$ cat src/rtl/difftest_step_pkg.sv
// Shared state encoding and default sizing for the difftest step batcher.
// Optional idle-timeout flush is enabled with DIFFTEST_STEP_TIMEOUT_EN.
package difftest_step_pkg;

   localparam int unsigned DEF_STEP_WIDTH = 8;
   localparam int unsigned DEF_NCOMMIT    = 6;
   localparam int unsigned DEF_BATCH_SIZE = 64;
   localparam int unsigned DEF_TIMEOUT    = 16;

   typedef enum logic [1:0] {
      ST_IDLE,
      ST_ACCUM,
      ST_HALT
   } step_state_e;

endpackage

$ cat src/rtl/difftest_step_batcher_popcount.sv
// Combinational population count of the per-cycle commit valid bits.
module difftest_popcount #(
   parameter int unsigned NCOMMIT = 6,
   parameter int unsigned CNT_W   = $clog2(NCOMMIT + 1)
) (
   input  logic [NCOMMIT-1:0] commit_valid,
   output logic [CNT_W-1:0]   count
);

   always_comb begin
      count = '0;
      for (int unsigned i = 0; i < NCOMMIT; i++) begin
         count = count + CNT_W'(commit_valid[i]);
      end
   end

endmodule

$ cat src/rtl/difftest_step_batcher.sv
// Batches committed instructions into difftest step pulses; trap forces a final flush.
// Define DIFFTEST_STEP_TIMEOUT_EN to flush partial batches after TIMEOUT idle cycles.
module difftest_step_batcher
   import difftest_step_pkg::*;
#(
   parameter int unsigned STEP_WIDTH = DEF_STEP_WIDTH,
   parameter int unsigned NCOMMIT    = DEF_NCOMMIT,
   parameter int unsigned BATCH_SIZE = DEF_BATCH_SIZE,
   parameter int unsigned TIMEOUT    = DEF_TIMEOUT
) (
   input  logic                  clock,
   input  logic                  reset,
   input  logic [NCOMMIT-1:0]    commit_valid,
   input  logic                  trap_valid,
   output logic [STEP_WIDTH-1:0] difftest_step,
   output logic                  halted,
   output logic [63:0]           total_steps
);

   localparam int unsigned CNT_W = $clog2(NCOMMIT + 1);
   localparam longint unsigned STEP_MAX = (64'd1 << STEP_WIDTH) - 64'd1;
   localparam logic [STEP_WIDTH-1:0] BATCH_THR = STEP_WIDTH'(BATCH_SIZE);

   // acc never exceeds BATCH_SIZE-1, so acc_next fits STEP_WIDTH when this holds.
   if ((64'(BATCH_SIZE) + 64'(NCOMMIT) - 64'd1 > STEP_MAX) || BATCH_SIZE == 0 || TIMEOUT == 0)
   begin : g_bad_params
      $error("difftest_step_batcher: illegal BATCH_SIZE/NCOMMIT/STEP_WIDTH/TIMEOUT");
   end

   step_state_e           state;
   logic [STEP_WIDTH-1:0] acc;
   logic [STEP_WIDTH-1:0] acc_next;
   logic [CNT_W-1:0]      n;
   logic                  batch_hit;
   logic                  timeout_hit;

   difftest_popcount #(
      .NCOMMIT (NCOMMIT),
      .CNT_W   (CNT_W)
   ) u_popcount (
      .commit_valid (commit_valid),
      .count        (n)
   );

   assign acc_next  = acc + STEP_WIDTH'(n);
   assign batch_hit = (acc_next >= BATCH_THR);

`ifdef DIFFTEST_STEP_TIMEOUT_EN
   localparam int unsigned IDLE_W = $clog2(TIMEOUT + 1);

   logic [IDLE_W-1:0] idle_cnt;
   logic [IDLE_W-1:0] idle_next;
   logic              idle_cycle;

   always_comb begin
      idle_cycle  = (state == ST_ACCUM) && (n == '0);
      idle_next   = idle_cycle ? idle_cnt + IDLE_W'(1) : '0;
      timeout_hit = idle_cycle && (idle_next == IDLE_W'(TIMEOUT));
   end

   always_ff @(posedge clock or negedge reset) begin
      if (!reset) begin
         idle_cnt <= '0;
      end else if (state == ST_HALT || trap_valid || batch_hit || timeout_hit) begin
         idle_cnt <= '0;
      end else begin
         idle_cnt <= idle_next;
      end
   end
`else
   assign timeout_hit = 1'b0;
`endif

   always_ff @(posedge clock or negedge reset) begin
      if (!reset) begin
         state         <= ST_IDLE;
         acc           <= '0;
         difftest_step <= '0;
         halted        <= 1'b0;
         total_steps   <= '0;
      end else begin
         difftest_step <= '0;
         case (state)
            ST_HALT: begin
               halted <= 1'b1;
            end
            default: begin
               // Trap wins over batch/timeout; its flush carries this cycle's commits.
               if (trap_valid) begin
                  difftest_step <= acc_next;
                  total_steps   <= total_steps + 64'(acc_next);
                  acc           <= '0;
                  halted        <= 1'b1;
                  state         <= ST_HALT;
               end else if (batch_hit || timeout_hit) begin
                  difftest_step <= acc_next;
                  total_steps   <= total_steps + 64'(acc_next);
                  acc           <= '0;
                  state         <= ST_IDLE;
               end else begin
                  acc   <= acc_next;
                  state <= (acc_next == '0) ? ST_IDLE : ST_ACCUM;
               end
            end
         endcase
      end
   end

endmodule

$ cat config.mk
export PLATFORM = asap7
export DESIGN_NAME = difftest_step_batcher
export DESIGN_NICKNAME = d
export VERILOG_FILES = /design/src/rtl/difftest_step_pkg.sv /design/src/rtl/difftest_step_batcher_popcount.sv /design/src/rtl/difftest_step_batcher.sv
export SDC_FILE = /design/constraint.sdc
export NUM_CORES = 1
export LEC_CHECK = 0
export ABC_AREA = 1
export ABC_CLOCK_PERIOD_IN_PS = 535
export BUFFER_PORTS_ARGS = -buffer_cell BUFx4_ASAP7_75t_R
export CORE_AREA = 1 1 13.7 13.9
export CORNER = BC
export DETAILED_ROUTE_END_ITERATION = 10
export DIE_AREA = 0 0 14.7 14.9
export PLACE_DENSITY = 0.81
export SYNTH_ARGS = -nofsm -noshare
export SYNTH_HDL_FRONTEND = slang
export SYNTH_SLANG_ARGS = --single-unit
export TNS_END_PERCENT = 50
$ cat constraint.sdc
# times in ps, capacitances in fF
create_clock -name clock -period 535 [get_ports clock]
set_input_delay 80.25 -clock clock [delete_from_list [all_inputs] [get_ports clock]]
set_output_delay 80.25 -clock clock [all_outputs]
set_load 1 [all_outputs]
==> run summary, run 1 <==
outcome - finished clean
clock-pin transition on the worst setup and hold timing paths - 19 ps
Reg-to-Reg Start - acc[1]$_DFFE_PN0N_
#FFs+latches synth - 81
period utilization - 93.6%
Reg2Reg Setup Slack - 137 ps
Slew @ Worst Pin - 163 ps
Routed WL - 1.86 mm
gate count of the mapped netlist - 627
Post-synth ARST share - 100%
Layout fillers - 858
worst skew pair latency - 49 ps
max incr delay on CP - 52 ps
wire length per cell - 2.06 um
post-cts sizing count - 0
top cells by count, synth - 111 x INVx1, 81 x DFFASRHQNx1, 57 x AND3x1
RePlAce Congestion - 0.589
post-synth top area share - 36.2%
DR vias - 6265
all-layer global routing usage - 10.6%
skew final - 3.27 ps
vias in the first global route - 5962
worst setup margin - 34.2 ps
Final #Nets - 817
largest cells by area after synthesis - DFFASRHQNx1 36%, XOR2x2 9.3%, AND3x1 5.9%
post-layout minimum cycle time - 501 ps
Worst Path Required - 570 ps
post-synth top area cell - DFFASRHQNx1
hold crit path type - register to register
DR iter-0 viols - 197
antenna-violating nets left - 0
Worst Setup Start Kind - input pin
WHS - 38.1 ps
Remaining DRCs - 0
first-pass GRT wire length - 3.01 mm
Critical Path Slowest Stage Cell - FAx1
sequential share of the synthesized area - 36.2%
worst r2r dst - total_steps[39]$_DFFE_PN0P_
leak pwr - 57.0 nW
Power Dens Cells - 7150 mW/mm^2
PortBufs - 81
Avg Vias per Cell - 6.95
fmax - 2000 MHz
Max-Cap Viols - 0
die span in y - 14.9 um
crit-path cells - BUFx4 > XOR2x2 > FAx1 > INVx1 > FAx1 > NOR2x1 > FAx1 > INVx1 > FAx1 > FAx1 > INVx1 > NOR3x1 > AOI21x1 > OAI21x1 > AND3x1 > NAND3x1 > XOR2x2
CTS H-Tree Depth - 3
worst setup path startpoint - commit_valid[1]
Worst Path Max Fanout - 6
cell repeated most along the worst path - FAx1
Detail Placement HPWL - 1.50 mm
grt total ovfl - 0
syn_area_per_cell - 0.135 sq um
Synth Warn # - 1
synthesized area - 84.8 sq um
Ant. Diodes - 0
crit end category - register
# Post-CTS Setup Buffers - 0
TritonCTS clock tree - done
final setup violation count - 0
Util after Layout - 63.0%
share of cells above drive strength 1 - 26.6%
most used flip-flop cell after synthesis - DFFASRHQNx1
Pins Over Slew Limit - 0
Initial Util - 52.9%
synth unique cells - 35
clk buf depth - 2
Worst Setup EP - total_steps[39]$_DFFE_PN0P_
Die X - 14.7 um
synth-to-layout area growth - 19.1%
Core Region - 160 sq um
cell count of the worst reg-to-reg path - 12
slew margin rel. - 48.9%
CTS Buf Count - 9
Max VDD drop - 0.00251 V
Num Clock Sinks - 81
cell with the most instances after synthesis - INVx1
Final Hold Vio Count - 0
Die ar. - 219 sq um
Arrival @ worst endpoint - 535 ps
hold_buf cts - 0
critical path class - input pin to register
pre-CTS setup slack - -13.9 ps
RSZ-0062 raised after global routing - no
largest net degree at the start of global routing - 82
clock root cell - BUFx4
row cnt - 47
DRT Pass-1 Iters - 4
I/O pin total - 82
[sequential cells by signal, indices dropped and copies added (netlist names)]
name and count:
total_steps 64, difftest_step 8, acc 6, state 2
halted 1
[critical path, delay by kind of cell]
kind | cells | cell delay [ps]
AOI/OAI and AO/OA | 2 | 40
xor gates and xnor gates | 2 | 52
and+or+nand+nor | 4 | 90
buffers and inverters | 4 | 70
adders and majority gates | 5 | 200
[metal layers]
| metal | routed length (um) | track usage [%] |
|---|---|---|
| M2 | 625 | 23.6 |
| M4 | 185 | 2.00 |
| M7 | 0 | 0 |
| M3 | 1000 | 23.2 |
| M5 | 47 | 2.62 |
| M6 | 0 | 0 |
[layout make-up]
class                   instances  area, sq um  area share [%]
multi-input cells             415         47.7            47.2
flip-flops and latches         81         30.7            30.4
repair buffers                 96         9.58            9.48
inverters                     118         5.34            5.28
tie cells                      82         3.59            3.55
well taps                      94         2.74            2.71
clock buffers                  11         1.06            1.05
clock inverters                 5        0.379           0.375
[where the power goes]
group / switching (W) / internal, W
Clock: 0.0000837 / 0.0000501
Combinational: 0.000222 / 0.000140
Sequential: 0.0000303 / 0.000197
Total: 0.000336 / 0.000387
[placed cells by master, fill, tap and decap left out]
| cell type | n |
|---|---|
| OA21x2 | 6 |
| OR5x1 | 2 |
| INVx3 | 5 |
| AND4x2 | 1 |
| NAND2x2 | 5 |
| AO21x1 | 11 |
| XOR2x2 | 49 |
| AOI21x1 | 39 |
| OAI21x1 | 34 |
| INVx1 | 109 |
| AND2x2 | 24 |
| XOR2x1 | 1 |
| AO32x1 | 5 |
| NOR3x1 | 10 |
| AND3x4 | 1 |
| BUFx2 | 2 |
| AND3x1 | 57 |
| OA211x2 | 1 |
| TIEHIx1 | 81 |
| NAND2x1 | 39 |
| FAx1 | 5 |
| NOR2x2 | 5 |
| TIELOx1 | 1 |
| NOR3x2 | 1 |
| AO22x1 | 1 |
| AND4x1 | 19 |
| INVx2 | 7 |
| DFFASRHQNx1 | 81 |
| NAND3x2 | 1 |
| INVx4 | 2 |
| AND5x1 | 13 |
| BUFx3 | 15 |
| BUFx4 | 90 |
| NAND3x1 | 29 |
| NOR2x1 | 56 |
[worst min-delay path by stage]
stage,startpoint,end,slack (ps),cells after the start
floorplan,halted$_DFFE_PN0P_,halted$_DFFE_PN0P_,36,1
CTS,halted$_DFFE_PN0P_,halted$_DFFE_PN0P_,38,1
finish,halted$_DFFE_PN0P_,halted$_DFFE_PN0P_,38,1
detailed placement,halted$_DFFE_PN0P_,halted$_DFFE_PN0P_,38,1
global placement,halted$_DFFE_PN0P_,halted$_DFFE_PN0P_,37,1
global route,halted$_DFFE_PN0P_,halted$_DFFE_PN0P_,40,1
[logic make-up after synthesis]
| kind of cell | synth area share, % |
|---|---|
| other cells | 0.103 |
| xor+xnor | 9.47 |
| flops | 36.2 |
| simple gates | 32.7 |
| buf+inv | 7.49 |
| compound gates | 12.9 |
| fa+ha+maj | 1.20 |
[metrics by stage]
| stage | TNS (ps) | total power, W | area [sq um] | cells |
|---|---|---|---|---|
| after floorplan | 0 | 0.000518 | 88.4 | 707 |
| after global placement | -5.23 | 0.000589 | 99.6 | 886 |
| after detailed placement | -170 | 0.000593 | 99.6 | 886 |
| after CTS | 0 | 0.000724 | 101 | 902 |
| after global routing | 0 | 0.000748 | 101 | 902 |
| final | 0 | 0.000723 | 101 | 902 |
No activity file was read; power rests on OpenSTA's default activity.
==> run 2: changes to the inputs <==
--- a/config.mk
+++ b/config.mk
@@ -6,13 +6,13 @@
 export NUM_CORES = 1
 export LEC_CHECK = 0
 export ABC_AREA = 1
-export ABC_CLOCK_PERIOD_IN_PS = 535
+export ABC_CLOCK_PERIOD_IN_PS = 540
 export BUFFER_PORTS_ARGS = -buffer_cell BUFx4_ASAP7_75t_R
-export CORE_AREA = 1 1 13.7 13.9
+export CORE_AREA = 1 1 13.1 13.3
 export CORNER = BC
 export DETAILED_ROUTE_END_ITERATION = 10
-export DIE_AREA = 0 0 14.7 14.9
-export PLACE_DENSITY = 0.81
+export DIE_AREA = 0 0 14.1 14.3
+export PLACE_DENSITY = 0.82
 export SYNTH_ARGS = -nofsm -noshare
 export SYNTH_HDL_FRONTEND = slang
 export SYNTH_SLANG_ARGS = --single-unit
==> constraint.sdc (replaced) <==
# times in ps, capacitances in fF
create_clock -name clock -period 540 [get_ports clock]
set_input_delay 81 -clock clock [delete_from_list [all_inputs] [get_ports clock]]
set_output_delay 81 -clock clock [all_outputs]
set_load 1 [all_outputs]
==> run summary, run 2 (synthesis results as in run 1) <==
Worst Path Required - 574 ps (was 570 ps)
Util after Layout - 68.9% (was 63.0%)
Die X - 14.1 um (was 14.7 um)
Die ar. - 202 sq um (was 219 sq um)
CTS H-Tree Depth - 3 (unchanged)
Routed WL - 1.81 mm (was 1.86 mm)
Arrival @ worst endpoint - 553 ps (was 535 ps)
Reg2Reg Setup Slack - 162 ps (was 137 ps)
final std cells w/o fill - 893 (was 902)
DRT Pass-1 Iters - 3 (was 4)
Hold Crit Start - halted$_DFFE_PN0P_ (unchanged)
TritonCTS clock tree - done (unchanged)
Slew @ Worst Pin - 202 ps (was 163 ps)
final setup violation count - 0 (unchanged)
first-pass GRT wire length - 2.92 mm (was 3.01 mm)
synth-to-layout area growth - 18.9% (was 19.1%)
RePlAce Congestion - 0.574 (was 0.589)
Min-Delay Endpoint - halted$_DFFE_PN0P_ (unchanged)
RSZ-0062 raised after global routing - no (unchanged)
final setup TNS - 0 ps (unchanged)
share of cells above drive strength 1 - 26.2% (was 26.6%)
Worst Setup Start Kind - input pin (unchanged)
Pins Over Slew Limit - 0 (unchanged)
Worst Path Max Fanout - 6 (unchanged)
register bank with the most flops - total_steps (unchanged)
cell count of the worst reg-to-reg path - 14 (was 12)
worst skew pair latency - 48 ps (was 49 ps)
max incr delay on CP - 54 ps (was 52 ps)
Final Hold Vio Count - 0 (unchanged)
cell repeated most along the worst path - OAI21x1 (was FAx1)
antenna-violating nets left - 0 (unchanged)
Detail Placement HPWL - 1.47 mm (was 1.50 mm)
Remaining DRCs - 0 (unchanged)
dpl cell area - 99.2 sq um (was 99.6 sq um)
Avg Vias per Cell - 6.90 (was 6.95)
Storage cell area - 30.7 sq um (unchanged)
CTS Buf Count - 9 (unchanged)
clock-pin transition on the worst setup and hold timing paths - 18 ps (was 19 ps)
Max VDD drop - 0.00274 V (was 0.00251 V)
I/O pin total - 82 (unchanged)
period utilization - 96.3%
Power Dens Cells - 7230 mW/mm^2 (was 7150 mW/mm^2)
Largest register FFs - 64 (unchanged)
Ant. Diodes - 0 (unchanged)
outcome - finished clean (unchanged)
PortBufs - 81 (unchanged)
clock root cell - BUFx4 (unchanged)
worst setup margin - 20.2 ps (was 34.2 ps)
skew final - 2.79 ps (was 3.27 ps)
hold_buf cts - 0 (unchanged)
all-layer global routing usage - 11.3% (was 10.6%)
Max-Cap Viols - 0 (unchanged)
crit end category - register (unchanged)
crit-path cells - BUFx4 > XOR2x2 > FAx1 > INVx1 > FAx1 > INVx2 > OAI21x1 > NAND2x1 > FAx1 > INVx1 > FAx1 > INVx1 > OAI21x1 > NOR2x1 > OAI21x1 > OAI21x1 > OAI21x1 > NOR2x2 > NAND2x1 > NOR2x1 > XOR2x2 (was BUFx4 > XOR2x2 > FAx1 > INVx1 > FAx1 > NOR2x1 > FAx1 > INVx1 > FAx1 > FAx1 > INVx1 > NOR3x1 > AOI21x1 > OAI21x1 > AND3x1 > NAND3x1 > XOR2x2)
commonest non-fill, non-tap cell in the layout - INVx1 (unchanged)
WHS Path Cells - 1 (unchanged)
hold crit path type - register to register (unchanged)
vias in the first global route - 5919 (was 5962)
post-cts sizing count - 0 (unchanged)
wire length per cell - 2.03 um (was 2.06 um)
clk buf depth - 2 (unchanged)
Initial Util - 58.0% (was 52.9%)
row cnt - 45 (was 47)
fmax - 1920 MHz
DR vias - 6165 (was 6265)
worst r2r dst - total_steps[54]$_DFFE_PN0P_ (was total_steps[39]$_DFFE_PN0P_)
placed cells - 878 (was 886)
design area - 101 sq um (about the same)
leak pwr - 56.9 nW (was 57.0 nW)
pre-CTS setup slack - -22.0 ps (was -13.9 ps)
die span in y - 14.3 um (was 14.9 um)
biggest regs - total_steps x64, difftest_step x8, acc x6 (unchanged)
Core Region - 146 sq um (was 160 sq um)
slew margin rel. - 36.8% (was 48.9%)
critical path class - input pin to register (unchanged)
Num Clock Sinks - 81 (unchanged)
# Post-CTS Setup Buffers - 0 (unchanged)
Reg-to-Reg Start - acc[1]$_DFFE_PN0N_ (unchanged)
largest net degree at the start of global routing - 82 (unchanged)
Layout fillers - 792 (was 858)
grt total ovfl - 0 (unchanged)
commonest non-fill, non-tap cells in the layout - 109 x INVx1, 90 x BUFx4, 81 x DFFASRHQNx1, 81 x TIEHIx1, 57 x AND3x1 (unchanged)
Final #Nets - 813 (was 817)
Critical Path Slowest Stage Cell - FAx1 (unchanged)
post-layout minimum cycle time - 520 ps
area of the multi-input gates - 47.7 sq um (unchanged)
DR iter-0 viols - 150 (was 197)
==> run 2: report_power, final <==
part / internal (W) / leakage, nW / switching, W
combinational: 0.000137 / 46.6 / 0.000220
clock: 0.0000689 / 1.28 / 0.0000778
sequential: 0.000196 / 9.03 / 0.0000299
==> run 2: worst max path at each step <==
stage                     from                     endpoint  slack [ps]  cells after the start
3_3_place_gp   commit_valid[0]  total_steps[54]$_DFFE_PN0P_         -12                     21
5_1_grt        commit_valid[0]  total_steps[54]$_DFFE_PN0P_           6                     21
4_1_cts        commit_valid[0]  total_steps[54]$_DFFE_PN0P_          26                     21
3_5_place_dp   commit_valid[0]  total_steps[54]$_DFFE_PN0P_         -22                     21
6_report       commit_valid[0]  total_steps[54]$_DFFE_PN0P_          20                     21
2_1_floorplan  commit_valid[0]  total_steps[35]$_DFFE_PN0P_           3                     24
==> run 2: critical path: cells and delay by family <==
family	cells	cell delay, ps
compound gates	5	90
xor+xnor	2	45
fa+ha+maj	4	158
buf+inv	5	85
simple gates	5	86
==> run 2: layout make-up <==
type	count	share of cell area, %
clock inverters	2	0.145
clock buffers	13	1.50
flip-flops and latches	81	30.5
repair buffers	92	9.15
multi-input cells	415	47.3
well taps	90	2.60
tie cells	82	3.56
inverters	118	5.29
==> run 2: metrics by stage <==
step	hold WS (ps)	power, W
6_report	37.8	0.000729
5_1_grt	38.9	0.000752
4_1_cts	37.8	0.000728
3_5_place_dp	37.4	0.000585
3_3_place_gp	37.5	0.000580
2_1_floorplan	36.0	0.000514
==> run 2: layer usage <==
metal,up-vias,wire [um],track usage (%)
M1,2294,-,-
M2,3374,591,24.0
M3,447,993,24.8
M4,50,182,2.72
M5,0,47,3.01
M6,0,0,0
M7,-,0,0
==> run 3: changes to the inputs <==
--- a/config.mk
+++ b/config.mk
@@ -12,6 +12,7 @@
 export CORNER = BC
 export DETAILED_ROUTE_END_ITERATION = 10
 export DIE_AREA = 0 0 14.1 14.3
+export MAX_ROUTING_LAYER = M5
 export PLACE_DENSITY = 0.82
 export SYNTH_ARGS = -nofsm -noshare
 export SYNTH_HDL_FRONTEND = slang
==> run summary, run 3 (synthesis results as in run 1) <==
outcome - finished clean (unchanged)
Num Clock Sinks - 81 (unchanged)
critical path class - input pin to register (unchanged)
leak pwr - 57.0 nW (was 56.9 nW)
Clk pwr share - 21.1% (was 20.1%)
delay-heaviest family, CP - adder cells (unchanged)
# Post-CTS Setup Buffers - 0 (unchanged)
Largest register FFs - 64 (unchanged)
PortBufs - 81 (unchanged)
worst r2r dst - total_steps[54]$_DFFE_PN0P_ (unchanged)
antenna-violating nets left - 0 (unchanged)
RePlAce Congestion - 0.614 (was 0.574)
clock-pin transition on the worst setup and hold timing paths - 19 ps (was 18 ps)
Detail Placement HPWL - 1.48 mm (was 1.47 mm)
Reg2Reg Setup Slack - 161 ps (was 162 ps)
clock root cell - BUFx4 (unchanged)
pre-CTS setup slack - -28.9 ps (was -22.0 ps)
DR iter-0 viols - 199 (was 150)
final std cells w/o fill - 892 (was 893)
share of cells above drive strength 1 - 26.1% (was 26.2%)
total power - 0.000737 W (was 0.000729 W)
commonest non-fill, non-tap cell in the layout - INVx1 (unchanged)
vias in the first global route - 5908 (was 5919)
crit-path cells - BUFx4 > XOR2x2 > FAx1 > INVx1 > FAx1 > INVx2 > OAI21x1 > NAND2x1 > FAx1 > INVx1 > FAx1 > INVx1 > OAI21x1 > NOR2x1 > OAI21x1 > OAI21x1 > OAI21x1 > NOR2x2 > NAND2x1 > NOR2x1 > XOR2x2 (unchanged)
Routed WL - 1.83 mm (was 1.81 mm)
row cnt - 45 (unchanged)
clk buf depth - 2 (unchanged)
Worst Setup Start Kind - input pin (unchanged)
Ant. Diodes - 0 (unchanged)
Storage cell area - 30.7 sq um (unchanged)
Initial Util - 58.0% (unchanged)
Max-Cap Viols - 0 (unchanged)
hold_buf cts - 0 (unchanged)
CTS H-Tree Depth - 3 (unchanged)
DRT Pass-1 Iters - 4 (was 3)
worst skew pair latency - 49 ps (was 48 ps)
biggest regs - total_steps x64, difftest_step x8, acc x6 (unchanged)
skew final - 3.02 ps (was 2.79 ps)
Slew @ Worst Pin - 189 ps (was 202 ps)
Layout fillers - 770 (was 792)
Power Dens Cells - 7310 mW/mm^2 (was 7230 mW/mm^2)
largest net degree at the start of global routing - 82 (unchanged)
TritonCTS clock tree - done (unchanged)
I/O pin total - 82 (unchanged)
Core Region - 146 sq um (unchanged)
Final #Nets - 812 (was 813)
Final Hold Vio Count - 0 (unchanged)
first-pass GRT wire length - 2.92 mm (about the same)
slew margin rel. - 40.9% (was 36.8%)
cell repeated most along the worst path - OAI21x1 (unchanged)
Reg-to-Reg Start - acc[1]$_DFFE_PN0N_ (unchanged)
hold crit path type - register to register (unchanged)
CTS Buf Count - 9 (unchanged)
Avg Vias per Cell - 6.94 (was 6.90)
design area - 101 sq um (about the same)
crit end category - register (unchanged)
cell count of the worst reg-to-reg path - 14 (unchanged)
Die ar. - 202 sq um (unchanged)
post-cts sizing count - 0 (unchanged)
commonest non-fill, non-tap cells in the layout - 109 x INVx1, 90 x BUFx4, 81 x DFFASRHQNx1, 81 x TIEHIx1, 57 x AND3x1 (unchanged)
wire length per cell - 2.05 um (was 2.03 um)
number of buffer and inverter stages on the critical path - 5 (unchanged)
area of the multi-input gates - 47.7 sq um (unchanged)
DR vias - 6191 (was 6165)
all-layer global routing usage - 14.6% (was 11.3%)
net switching power figure - 0.000333 W (was 0.000327 W)
Comb pwr share - 48.3% (was 48.9%)
worst setup margin - 16.4 ps (was 20.2 ps)
Flop pwr share - 30.6% (was 30.9%)
synth-to-layout area growth - 18.9% (about the same)
post-layout minimum cycle time - 524 ps (was 520 ps)
Worst Path Required - 574 ps (about the same)
Die X - 14.1 um (unchanged)
Cell Int Power - 0.000404 W (was 0.000401 W)
grt total ovfl - 0 (unchanged)
Max VDD drop - 0.00257 V (was 0.00274 V)
Hold Crit Start - halted$_DFFE_PN0P_ (unchanged)
final setup violation count - 0 (unchanged)
Remaining DRCs - 0 (unchanged)
fmax - 1910 MHz (was 1920 MHz)
Pins Over Slew Limit - 0 (unchanged)
Arrival @ worst endpoint - 558 ps (was 553 ps)
Min-Delay Endpoint - halted$_DFFE_PN0P_ (unchanged)
RSZ-0062 raised after global routing - no (unchanged)
WHS Path Cells - 1 (unchanged)
die span in y - 14.3 um (unchanged)
max incr delay on CP - 52 ps (was 54 ps)
period utilization - 97.0% (was 96.3%)
Util after Layout - 68.9% (about the same)
Worst Path Max Fanout - 6 (unchanged)
Sw Ratio - 45.2% (was 44.9%)
Critical Path Slowest Stage Cell - FAx1 (unchanged)
register bank with the most flops - total_steps (unchanged)
placed cells - 877 (was 878)
dpl cell area - 99.1 sq um (was 99.2 sq um)
-- run 3: cell types whose count changed in the layout (fill, tap and decap cells not counted) --
| cell | delta |
|---|---|
| INVx3 | -2 |
| INVx5 | +1 |
| BUFx3 | -1 |
| BUFx2 | -1 |
| BUFx8 | -1 |
| BUFx12 | +1 |
| INVx4 | +2 |
-- run 3: worst max-delay path by stage --
stage                    startpoint                     endpoint  cells after the start
floorplan           commit_valid[0]  total_steps[35]$_DFFE_PN0P_                     24
CTS                 commit_valid[0]  total_steps[54]$_DFFE_PN0P_                     21
finish              commit_valid[0]  total_steps[54]$_DFFE_PN0P_                     21
global placement    commit_valid[0]  total_steps[54]$_DFFE_PN0P_                     21
detailed placement  commit_valid[0]  total_steps[54]$_DFFE_PN0P_                     21
global route        commit_valid[0]  total_steps[54]$_DFFE_PN0P_                     21
-- run 3: layout make-up --
cell class,instances,area share [%]
Inverter,118,5.29
Sequential cell,81,30.4
Tie cell,82,3.56
Clock buffer,12,1.49
Multi-Input combinational cell,415,47.3
Timing Repair Buffer,91,9.06
Tap cell,90,2.60
Clock inverter,3,0.275
-- run 3: layer usage --
layer / GRT usage [%] / wire length (um)
M7: - / 0
M6: - / 0
M5: 3.54 / 62
M4: 2.38 / 170
M3: 24.3 / 967
M2: 24.2 / 626
-- run 3: power groups by stage --
stage                     combinational [W]  clock [W]  sequential [W]
after CTS                          0.000356   0.000157        0.000225
final                              0.000356   0.000156        0.000225
after floorplan                    0.000287          0        0.000226
after global placement             0.000349          0        0.000230
after global routing               0.000371   0.000163        0.000227
after detailed placement           0.000355          0        0.000230
-- run 3: metrics by stage --
step	hold slack (ps)	TNS (ps)
after detailed placement	37.9	-654
after CTS	38.2	0
final	38.1	0
after floorplan	36.0	0
after global routing	39.3	0
after global placement	37.5	-245
